## src/rtl/wb_stage.sv

```systemverilog
// RV32I writeback stage: holds one instruction from the memory stage, waits for
// load data when needed, and drives the register-file write port plus a retire counter.
module wb_stage #(
  parameter int RET_W = 64
) (
  input  logic             clk,
  input  logic             reset,
  input  logic             valid_Mem,
  output logic             ready_Mem,
  input  logic             flush_Wb,
  input  logic [31:0]      pc_Mem,
  input  logic [31:0]      inst_Mem,
  input  logic [31:0]      alu_Mem,
  input  logic [31:0]      dmem_rdata,
  input  logic             dmem_rvalid,
  output logic             reg_write_en,
  output logic [31:0]      inst_Wb,
  output logic [31:0]      wb_mux_out_Wb,
  output logic [31:0]      pc_Wb,
  output logic             retire,
  output logic [RET_W-1:0] instret
);

  typedef enum logic [1:0] {
    S_EMPTY   = 2'd0,
    S_WAIT_LD = 2'd1,
    S_WRITE   = 2'd2
  } state_e;

  localparam logic [6:0] OP_LOAD  = 7'b0000011;
  localparam logic [6:0] OP_LUI   = 7'b0110111;
  localparam logic [6:0] OP_AUIPC = 7'b0010111;
  localparam logic [6:0] OP_JAL   = 7'b1101111;
  localparam logic [6:0] OP_JALR  = 7'b1100111;
  localparam logic [6:0] OP_OP    = 7'b0110011;
  localparam logic [6:0] OP_IMM   = 7'b0010011;

  state_e            state_q, state_d;
  logic [31:0]       pc_q, inst_q, alu_q, ld_q;
  logic [RET_W-1:0]  instret_q;
  logic              cap_s;
  logic              wr_op_s;
  logic [31:0]       result_s;
  logic [31:0]       u_imm_s;

  // Extract and extend the addressed byte/halfword from a word-aligned read.
  function automatic logic [31:0] align_load(input logic [2:0] f3, input logic [1:0] off,
                                             input logic [31:0] d);
    logic [7:0]  b;
    logic [15:0] h;
    logic [31:0] r;
    case (off)
      2'd0:    b = d[7:0];
      2'd1:    b = d[15:8];
      2'd2:    b = d[23:16];
      2'd3:    b = d[31:24];
      default: b = 8'h00;
    endcase
    h = off[1] ? d[31:16] : d[15:0];
    case (f3)
      3'b000:  r = {{24{b[7]}}, b};
      3'b100:  r = {24'h000000, b};
      3'b001:  r = {{16{h[15]}}, h};
      3'b101:  r = {16'h0000, h};
      3'b010:  r = d;
      default: r = 32'h0000_0000;
    endcase
    return r;
  endfunction

  assign ready_Mem = (state_q != S_WAIT_LD);
  assign cap_s     = valid_Mem & ready_Mem & ~flush_Wb;

  // State register.
  always_ff @(posedge clk or negedge reset) begin
    if (!reset) begin
      state_q <= S_EMPTY;
    end else begin
      state_q <= state_d;
    end
  end

  // Next-state decode.
  always_comb begin
    state_d = state_q;
    case (state_q)
      S_EMPTY, S_WRITE: begin
        if (cap_s) begin
          state_d = (inst_Mem[6:0] == OP_LOAD) ? S_WAIT_LD : S_WRITE;
        end else begin
          state_d = S_EMPTY;
        end
      end
      S_WAIT_LD: begin
        if (flush_Wb) begin
          state_d = S_EMPTY;
        end else if (dmem_rvalid) begin
          state_d = S_WRITE;
        end else begin
          state_d = S_WAIT_LD;
        end
      end
      default: state_d = S_EMPTY;
    endcase
  end

  // Instruction holding registers and captured load data.
  always_ff @(posedge clk or negedge reset) begin
    if (!reset) begin
      pc_q   <= 32'h0000_0000;
      inst_q <= 32'h0000_0000;
      alu_q  <= 32'h0000_0000;
      ld_q   <= 32'h0000_0000;
    end else begin
      if (cap_s) begin
        pc_q   <= pc_Mem;
        inst_q <= inst_Mem;
        alu_q  <= alu_Mem;
      end
      if ((state_q == S_WAIT_LD) && dmem_rvalid && !flush_Wb) begin
        ld_q <= align_load(inst_q[14:12], alu_q[1:0], dmem_rdata);
      end
    end
  end

  // Retired-instruction counter; wraps naturally.
  always_ff @(posedge clk or negedge reset) begin
    if (!reset) begin
      instret_q <= {RET_W{1'b0}};
    end else if (state_q == S_WRITE) begin
      instret_q <= instret_q + {{(RET_W-1){1'b0}}, 1'b1};
    end else begin
      instret_q <= instret_q;
    end
  end

  assign u_imm_s = {inst_q[31:12], 12'h000};

  // Result select and write-enable decode from the held instruction.
  always_comb begin
    result_s = 32'h0000_0000;
    wr_op_s  = 1'b0;
    case (inst_q[6:0])
      OP_LUI:   begin result_s = u_imm_s;             wr_op_s = 1'b1; end
      OP_AUIPC: begin result_s = pc_q + u_imm_s;      wr_op_s = 1'b1; end
      OP_JAL,
      OP_JALR:  begin result_s = pc_q + 32'd4;        wr_op_s = 1'b1; end
      OP_OP,
      OP_IMM:   begin result_s = alu_q;               wr_op_s = 1'b1; end
      OP_LOAD: begin
        result_s = ld_q;
        case (inst_q[14:12])
          3'b000, 3'b001, 3'b010, 3'b100, 3'b101: wr_op_s = 1'b1;
          default:                                wr_op_s = 1'b0;
        endcase
      end
      default: begin result_s = 32'h0000_0000; wr_op_s = 1'b0; end
    endcase
  end

  assign retire        = (state_q == S_WRITE);
  assign reg_write_en  = retire & wr_op_s & (inst_q[11:7] != 5'd0);
  assign wb_mux_out_Wb = retire ? result_s : 32'h0000_0000;
  assign inst_Wb       = inst_q;
  assign pc_Wb         = pc_q;
  assign instret       = instret_q;

endmodule

```

## config.mk

```make
export PLATFORM = ihp-sg13g2
export DESIGN_NAME = wb_stage
export DESIGN_NICKNAME = d
export VERILOG_FILES = /design/src/rtl/wb_stage.sv
export SDC_FILE = /design/constraint.sdc
export NUM_CORES = 1
export LEC_CHECK = 0
export ABC_CLOCK_PERIOD_IN_PS = 2050
export BUFFER_PORTS_ARGS = -buffer_cell sg13g2_buf_2
export CAP_MARGIN = 20
export CORE_MARGIN = 20
export CORE_UTILIZATION = 49
export DETAILED_ROUTE_END_ITERATION = 10
export PLACE_DENSITY = 0.78
export SLEW_MARGIN = 15
export SYNTH_ARGS = -nofsm -noshare
export SYNTH_HDL_FRONTEND = slang
export SYNTH_SLANG_ARGS = --single-unit
```

## constraint.sdc

```tcl
create_clock -name clk -period 2.05 [get_ports clk]
set_input_delay 0.1025 -clock clk [delete_from_list [all_inputs] [get_ports clk]]
set_output_delay 0.1025 -clock clk [all_outputs]
set_load 0.02 [all_outputs]
```

# Word-level counts from Yosys, hierarchy flattened
# Index checks and enable logic that the tools add are counted.
[op_classes]
bitwise_logic = 5
n_eq_ne = 18
n_mux = 12
addsub = 3
reduce_logical = 12
[ops]
columns = ["cell", "count"]
rows = [
  ["one-hot mux 32 bit (5 select lines)", 2],
  ["adder 64 x 1 -> 64 bit, second input constant", 1],
  ["adder 32 x 3 -> 32 bit, second input constant", 1],
  ["adder 32 bit", 1],
  ["2-to-1 mux 32 bit", 1],
  ["one-hot mux 8 bit (4 select lines)", 1],
  ["2-to-1 mux 16 bit", 1],
  ["equality test 7 x 2 -> 1 bit, second input constant", 2],
  ["equality test 7 x 5 -> 1 bit, second input constant", 2],
  ["equality test 7 x 6 -> 1 bit, second input constant", 2],
  ["equality test 7 bit, second input constant", 2],
  ["2-to-1 mux 2 bit", 4],
  ["equality test 2 bit, second input constant", 3],
  ["equality test 3 bit, second input constant", 2],
  ["OR reduction 2 bit", 3],
  ["OR reduction 6 bit", 1],
  ["nonzero test 5 bit", 1],
  ["OR reduction 5 bit", 1],
  ["bitwise AND 1 bit", 4],
  ["equality test 2 x 1 -> 1 bit, second input constant", 2],
  ["zero test 2 bit", 2],
  ["one-hot mux 2 bit (2 select lines)", 1],
  ["equality test 3 x 1 -> 1 bit, second input constant", 1],
  ["equality test 3 x 2 -> 1 bit, second input constant", 1],
  ["other kinds (7)", 8],
]
[word_totals]
inputBits = 133
output_inout_bits = 163
reg_bits = 194
elab_cells = 56

# Logic depth before layout (Yosys ltp)
# Gate-level depths: netlist of the first run.
[depth]
ltp_word = 6
depth_mapped = 16
depth_no_buf = 11

# Worst setup path after synthesis of the first run
# Ideal clock, no wire load.
[synth_timing]
path_kind = "reg2reg"
start = "reg state_q[0]"
end = "reg instret_q[52], in the netlist instret[52]"
period_less_slack_ns = 2.051
arrival_ns = 1.926
setup_ns = 0.125
slack_ns = -0.001
required_ns = 1.925
n_path_buf = 5
stages_incl_launch_ff = 17
path_cell_list = "dfrbpq_1 -> nand2b_2 -> buf_8 -> inv_8 -> nand4_1 -> buf_4 -> nor4_2 -> and3_1 -> buf_2 -> and2_1 -> buf_2 -> and3_1 -> and2_1 -> buf_2 -> and3_2 -> nand4_1 -> xnor2_1"
[synth_via]
elab_chain_cells = 1
[synth_lines]
columns = ["element", "line", "text"]
rows = [
  ["from (decl)", "38", "state_e state_q, state_d;"],
  ["from (signal assigned)", "79", "state_q <= state_d;"],
  ["equality test 2 bit", "--", ""],
  ["via retire", "20", "output logic retire,"],
  ["to (signal assigned)", "129", "instret_q <= {RET_W{1'b0}};"],
  ["to (signal assigned)", "131", "instret_q <= instret_q + {{(RET_W-1){1'b0}}, 1'b1};"],
  ["to (signal assigned)", "133", "instret_q <= instret_q;"],
  ["to (decl)", "40", "logic [RET_W-1:0] instret_q;"],
]
# The timed path passes the listed nets, and every way through them passes these cells.
# A chain may end at the register's enable or synchronous reset.

# Worst setup path after layout of the first run
[layout_timing]
start = "reg pc_q[14], in the netlist pc_Wb[14]"
end = "out wb_mux_out_Wb[30]"
[layout_via]
elab_chain_cells = 3
word_cells_on_any_way = 4
classes_between = "add/sub (2); mux (2)"
[layout_lines]
columns = ["element", "line", "text"]
rows = [
  ["from (decl)", "39", "logic [31:0] pc_q, inst_q, alu_q, ld_q;"],
  ["from (signal assigned)", "116", "pc_q <= pc_Mem;"],
  ["adder 32 x 3 -> 32 bit / adder 32 bit (equally long branches)", "147, 145", ""],
  ["one-hot mux 32 bit (5 select lines) *", "143", "case (inst_q[6:0])"],
  ["2-to-1 mux 32 bit *", "163", "assign wb_mux_out_Wb = retire ? result_s : 32'h0000_0000;"],
  ["to (decl)", "18", "output logic [31:0] wb_mux_out_Wb,"],
]
# Every way passes the cells marked *; elsewhere a longest branch is shown, timed or not.

==> results of run 1 <==
==> registers in the layout, indices dropped and copies added (netlist names) <==
signal	count
pc_Wb	32
alu_q	32
instret	64
inst_Wb	32
ld_q	32
state_q	2
==> cell families after synthesis <==
group	after synthesis	synth area share [%]
AND/OR/NAND/NOR	346	15.8
buffers and inverters	145	5.16
multiplexers	95	9.73
flip-flops	194	49.1
XOR/XNOR	120	9.00
AO/OA/AOI/OAI	210	11.2
==> where the power goes <==
| part | switching, mW | internal (mW) | total [mW] |
|---|---|---|---|
| registers | 0.229 | 5.45 | 5.68 |
| clock network | 1.18 | 2.32 | 3.50 |
| logic | 0.984 | 0.924 | 1.91 |
| total | 2.40 | 8.69 | 11.1 |
==> metrics by stage <==
stage / total power, mW / hold slack [ns] / setup WS [ns]
detailed placement: 7.31 / 0.251 / 0.0337
finish: 11.1 / 0.0373 / -0.256
global route: 11.4 / 0.0208 / -0.389
floorplan: 6.67 / 0.155 / 0.0241
global placement: 7.27 / 0.258 / 0.0341
CTS: 11.0 / 0.00289 / -0.244
==> synth_stat cells, drive strengths merged <==
| master | count |
|---|---|
| and3 | 15 |
| xnor2 | 81 |
| nand3b | 6 |
| xor2 | 39 |
| nor2 | 67 |
| mux4 | 8 |
| or3 | 2 |
| and4 | 9 |
| nand4 | 24 |
| or2 | 6 |
| nor2b | 9 |
| and2 | 32 |
| inv | 54 |
| o21ai | 60 |
| nand2 | 109 |
| mux2 | 87 |
| a221oi | 18 |
| a21oi | 52 |
| nand3 | 29 |
| a22oi | 70 |
| nor4 | 9 |
| a21o | 10 |
| nor3 | 17 |
| nand2b | 11 |
| dfrbpq | 194 |
| or4 | 1 |
| buf | 91 |
==> path summary, 6_finish.rpt <==
path	from	end	slack, ns	cells after the start
setup / recovery	pc_Wb[14]$_DFFE_PN0P_	wb_mux_out_Wb[30]	-0.26	12
hold / removal	valid_Mem	state_q[1]$_DFF_PN0_	0.04	4
setup reg to reg	state_q[0]$_DFF_PN0_	instret[60]$_DFFE_PN0P_	0.07	11
hold reg to reg	instret[63]$_DFFE_PN0P_	instret[63]$_DFFE_PN0P_	0.28	1
max in group asynchronous	reset	pc_Wb[6]$_DFFE_PN0P_	1.25	4
min in group asynchronous	reset	instret[57]$_DFFE_PN0P_	0.17	2
==> per-layer routing <==
metal / vias to the layer above / global-route usage, % / share of wire, %
Metal1: 5148 / - / -
Metal2: 5075 / 31.0 / 51
Metal3: 525 / 18.3 / 42
Metal4: 20 / 1.06 / 6.9
Metal5: - / 0 / 0.17
==> what timing repair did <==
item | 4_1_cts | 5_1_grt
hold endpoints to repair | 128 | 0
setup buffers | 9 | 25
hold buffers | 129 | 0
setup endpoints to repair | 23 | 37
pin swaps | 11 | 33
resized for setup | 29 | 37
==> worst max-delay path: cells and delay by family (launching register included) <==
family / cells / cell delay (ns)
AO/OA/AOI/OAI: 1 / 0.18
XOR/XNOR: 1 / 0.10
flip-flops: 1 / 0.21
AND/OR/NAND/NOR: 8 / 1.10
buffers and inverters: 2 / 0.22
==> layout make-up <==
cell class	instances	area, um2	share of cell area (%)
inverters	54	307	1.15
repair buffers	603	6260	23.5
clock inverters	2	10.9	0.0409
flip-flops and latches	194	9530	35.9
clock buffers	49	1500	5.66
multi-input cells	771	8980	33.8
==> flow_metrics.env, run 1 <==
export IMPL_syn_mean_instance_area_um2=17.4
export IMPL_drv_fanout=1
export IMPL_power_leakage_nw=968
export IMPL_drc=0
export IMPL_grt_pass1_vias=10600
export IMPL_syn_inst=1110
export IMPL_viasPerCell=6.44
export IMPL_grt_pass1_wl_mm=80.1
export IMPL_grt_usage_pct=12.2
export IMPL_core_area_um2=38200
export IMPL_status="finished, violations left"
export IMPL_max_slew_worst_pin_slew_ns=0.366
export IMPL_cts_sink_count=194
export IMPL_ios=296
export IMPL_setup_viol=11
export IMPL_path_clk_slew_ns=0.03
export IMPL_dp_hpwl_mm=40.3
export IMPL_cp_start_kind="register"
export IMPL_post_dp_cell_area_um2=22500
export IMPL_metal3_length_mm=22.9
export IMPL_dieArea_um2=57000
export IMPL_cp_slowest_stage_delay_ns=0.21
export IMPL_initial_core_util_pct=50.7
export IMPL_critical_path_class="reg2out"
export IMPL_cp_arrival_ns=2.20
export IMPL_final_util_pct=69.6
export IMPL_yosysWarnings=1
export IMPL_wirelength_mm=55.0
export IMPL_tns_ns=-1.31
export IMPL_cts_tree="built"
export IMPL_ys_ff_latch=194
export IMPL_seq_area_frac_synth_pct=49.1
export IMPL_fin_crit_sh_pct=112
export IMPL_cts_root_buf="buf_8"
export IMPL_netlist_area_um2=19400
export IMPL_grt_ovfl_total=0
export IMPL_antenna_found_initial=0
export IMPL_finalNonFillerCells=1673
export IMPL_drt_metal2_wl_mm=28.2
export IMPL_syn_nets=1243
export IMPL_timing_critical_path_mode_cell="and4_1"
export IMPL_placedCellCount=1460
export IMPL_fillers=1648
export IMPL_nNetsFinal=1806
export IMPL_yosys_area_top_type="dfrbpq_1"
export IMPL_maxCapViolCount=0
export IMPL_syn_to_final_growth_pct=37.4
export IMPL_finalHoldViolations=0
export IMPL_violations="max-fanout violations, negative setup slack"
export IMPL_tap_cells=0
export IMPL_wl_metal4_mm=3.80
export IMPL_period_needed_ns=2.31
export IMPL_clockBufferDepth=3
export IMPL_drt_antenna_violating_nets=0
export IMPL_fin_skew_ns=0.00648
export IMPL_synth_area_top_cells="dfrbpq_1 (49%), mux2_1 (8.2%), xnor2_1 (6.1%)"
export IMPL_drv_slew=0
export IMPL_grt_max_degree=17
export IMPL_synth_cell_types=35
export IMPL_drt_initial_drc_count=782
export IMPL_p_per_area_nw_per_um2=417
export IMPL_hold_class="in2reg"
export IMPL_cp_max_fo=3
export IMPL_path_cells="nand4_1, buf_4, nor3_2, and3_1, and4_1, and4_1, and3_2, nand2_2, xnor2_1, a221oi_1, nor2_2, buf_8"
export IMPL_crit_required_ns=1.95
export IMPL_drive_gt1_share_pct=25.3
export IMPL_fp_dieH_um=239
export IMPL_critPathCaptureType="output port"
export IMPL_synth_top_area_share_pct=49.1
export IMPL_slowest_stage="dfrbpq_1"
export IMPL_diodes=0
export IMPL_cts_max_level=5
export IMPL_routedWlPerCell_um=32.9
export IMPL_clk_latency_ns=0.37
export IMPL_setup_ws_ns=-0.256
export IMPL_final_common_cell="buf_2"
export IMPL_rsz0062_at_grt="true"
export IMPL_via_count=10800
export IMPL_design_area_um2=26600
export IMPL_cts_inserted_buffers=49
export IMPL_max_freq_mhz=434
export IMPL_max_slew_margin_pct=85.4
export IMPL_port_buffers=295
export IMPL_gp_congestion=0.607
export IMPL_irDropWorstVdd_mv=27.3
export IMPL_drtPass1Iterations=5
export IMPL_die_w_um=239
export IMPL_final_cell_mix="buf_2 (307), dfrbpq_1 (177), buf_1 (153)"
export IMPL_rows=51
Power figures use the tool's default switching activity.
==> run 2, diff against run 1 <==
==> constraint.sdc (replaced) <==
create_clock -name clk -period 2.05 [get_ports clk]
set_input_delay 0.5125 -clock clk [delete_from_list [all_inputs] [get_ports clk]]
set_output_delay 0.5125 -clock clk [all_outputs]
set_load 0.02 [all_outputs]
==> flow_metrics.env, run 2 (synthesis results as in run 1) <==
export IMPL_cp_start_kind="register"
export IMPL_wirelength_mm=52.7
export IMPL_drc=0
export IMPL_hold_start="flush_Wb"
export IMPL_gp_congestion=0.607
export IMPL_placedCellCount=1540
export IMPL_die_w_um=239
export IMPL_drt_initial_drc_count=735
export IMPL_holdPathStages=2
export IMPL_seqPwrFrac_pct=51.1
export IMPL_dieArea_um2=57000
export IMPL_max_slew_worst_pin_slew_ns=0.344
export IMPL_reg2reg_depth=11
export IMPL_crit_required_ns=1.54
export IMPL_cts_sink_count=194
export IMPL_finalNonFillerCells=1640
export IMPL_finalHoldViolations=0
export IMPL_antenna_found_initial=0
export IMPL_design_area_um2=25900
export IMPL_via_count=10300
export IMPL_fp_dieH_um=239
export IMPL_nNetsFinal=1771
export IMPL_setup_ws_ns=-0.527
export IMPL_critical_path_class="reg2out"
export IMPL_period_needed_ns=2.58
export IMPL_drtPass1Iterations=4
export IMPL_ios=296
export IMPL_max_slew_margin_pct=86.3
export IMPL_cts_max_level=5
export IMPL_fillers=1769
export IMPL_max_freq_mhz=388
export IMPL_cts_inserted_buffers=49
export IMPL_cp_arrival_ns=2.06
export IMPL_whs_endpoint="state_q[0]$_DFF_PN0_"
export IMPL_clk_latency_ns=0.37
export IMPL_syn_to_final_growth_pct=33.8
export IMPL_cts_tree="built"
export IMPL_p_per_area_nw_per_um2=427
export IMPL_status="finished, violations left"
export IMPL_maxCapViolCount=0
export IMPL_rows=51
export IMPL_regToRegStartpoint="state_q[0]$_DFF_PN0_"
export IMPL_cts_root_buf="buf_8"
export IMPL_path_clk_slew_ns=0.03
export IMPL_core_area_um2=38200
export IMPL_p_clk_share_pct=31.8
export IMPL_initial_core_util_pct=50.7
export IMPL_clockBufferDepth=3
export IMPL_power_leakage_nw=981
export IMPL_post_dp_cell_area_um2=23200
export IMPL_hold_class="in2reg"
export IMPL_p_comb_share_pct=17.2
export IMPL_fin_crit_sh_pct=126
export IMPL_viasPerCell=6.28
export IMPL_final_cell_mix="buf_2 (314), buf_1 (213), dfrbpq_1 (181)"
export IMPL_critPathCaptureType="output port"
export IMPL_rsz0062_at_grt="true"
export IMPL_regToRegSetupSlack_ns=0.08
export IMPL_tap_cells=0
export IMPL_fin_skew_ns=0.00896
export IMPL_p_sw_mw=2.40
export IMPL_swShare_pct=21.7
export IMPL_power_internal_mw=8.66
export IMPL_port_buffers=295
export IMPL_grt_ovfl_total=0
export IMPL_drt_antenna_violating_nets=0
export IMPL_routedWlPerCell_um=32.1
export IMPL_drive_gt1_share_pct=30.1
export IMPL_largest_register_ffs=64
export IMPL_drv_fanout=1
export IMPL_final_common_cell="buf_2"
export IMPL_grt_pass1_vias=10500
export IMPL_drv_slew=0
export IMPL_regToRegEndpoint="instret[58]$_DFFE_PN0P_"
export IMPL_grt_usage_pct=11.8
export IMPL_diodes=0
export IMPL_cp_max_fo=7
export IMPL_dp_hpwl_mm=41.6
export IMPL_grt_max_degree=17
export IMPL_setup_viol=31
export IMPL_irDropWorstVdd_mv=11.4
export IMPL_violations="max-fanout violations, negative setup slack"
export IMPL_grt_pass1_wl_mm=77.6
export IMPL_hold_buffers=0
[run 2: layout make-up]
cell class	instances	area (um2)	share of cell area, %
clock buffer	51	1520	5.86
clock inverter	2	10.9	0.0420
inverter	54	307	1.18
multi-input combinational	771	9160	35.4
sequential	194	9530	36.8
timing repair buffer	568	5390	20.8
[run 2: worst max-delay path by stage]
stage                                  from                end  slack, ns  depth (start not counted)
global route          pc_Wb[13]$_DFFE_PN0P_  wb_mux_out_Wb[25]      -0.67                         14
detailed placement    pc_Wb[16]$_DFFE_PN0P_  wb_mux_out_Wb[28]      -0.22                         13
finish                pc_Wb[16]$_DFFE_PN0P_  wb_mux_out_Wb[27]      -0.53                         13
global placement      pc_Wb[17]$_DFFE_PN0P_  wb_mux_out_Wb[31]      -0.17                         11
floorplan              pc_Wb[3]$_DFFE_PN0P_  wb_mux_out_Wb[30]      -0.17                         12
CTS                 inst_Wb[13]$_DFFE_PN0P_  wb_mux_out_Wb[28]      -0.51                         11
[run 2: timing repair]
item                       4_1_cts  5_1_grt
cloned                           0        0
setup buffers                   51       18
gates resized for setup         84       51
setup endpoints to repair       33       44
pin swaps                       50       73
[run 2: routing by layer]
metal | GRT usage (%) | routed length (um) | vias up
Metal1 | - | - | 5072
Metal2 | 29.1 | 26800 | 4833
Metal3 | 18.7 | 23100 | 396
Metal4 | 0.478 | 2830 | 4
Metal5 | 0 | 20 | -
[run 2: stage by stage]
step	worst slack [ns]	utilization (%)	TNS, ns	hold WS, ns	power, mW
after floorplan	-0.167	-	-0.308	0.263	6.70
after global placement	-0.172	60.8	-1.35	0.269	7.38
after detailed placement	-0.219	60.8	-2.12	0.274	7.43
after CTS	-0.513	66.9	-9.41	0.242	11.0
after global routing	-0.670	67.8	-13.27	0.247	11.4
final	-0.527	67.8	-8.81	0.271	11.1
[run 2: power by group through the flow]
stage | clock network [mW] | logic (mW) | registers [mW]
after floorplan | 0 | 0.966 | 5.73
after CTS | 3.53 | 1.85 | 5.64
final | 3.51 | 1.90 | 5.64
after global placement | 0 | 1.73 | 5.65
after detailed placement | 0 | 1.75 | 5.67
after global routing | 3.67 | 2.05 | 5.67
[run 2: worst max-delay path, cell delays in order, from the launching register on]
cell      delay [ns]
dfrbpq_1        0.18
buf_4           0.10
nor2_1          0.12
nor4_2          0.08
a21o_1          0.15
o21ai_1         0.11
and4_1          0.20
buf_2           0.10
a21oi_2         0.06
mux2_1          0.15
xor2_1          0.13
a21oi_2         0.09
nor2_2          0.12
buf_8           0.11
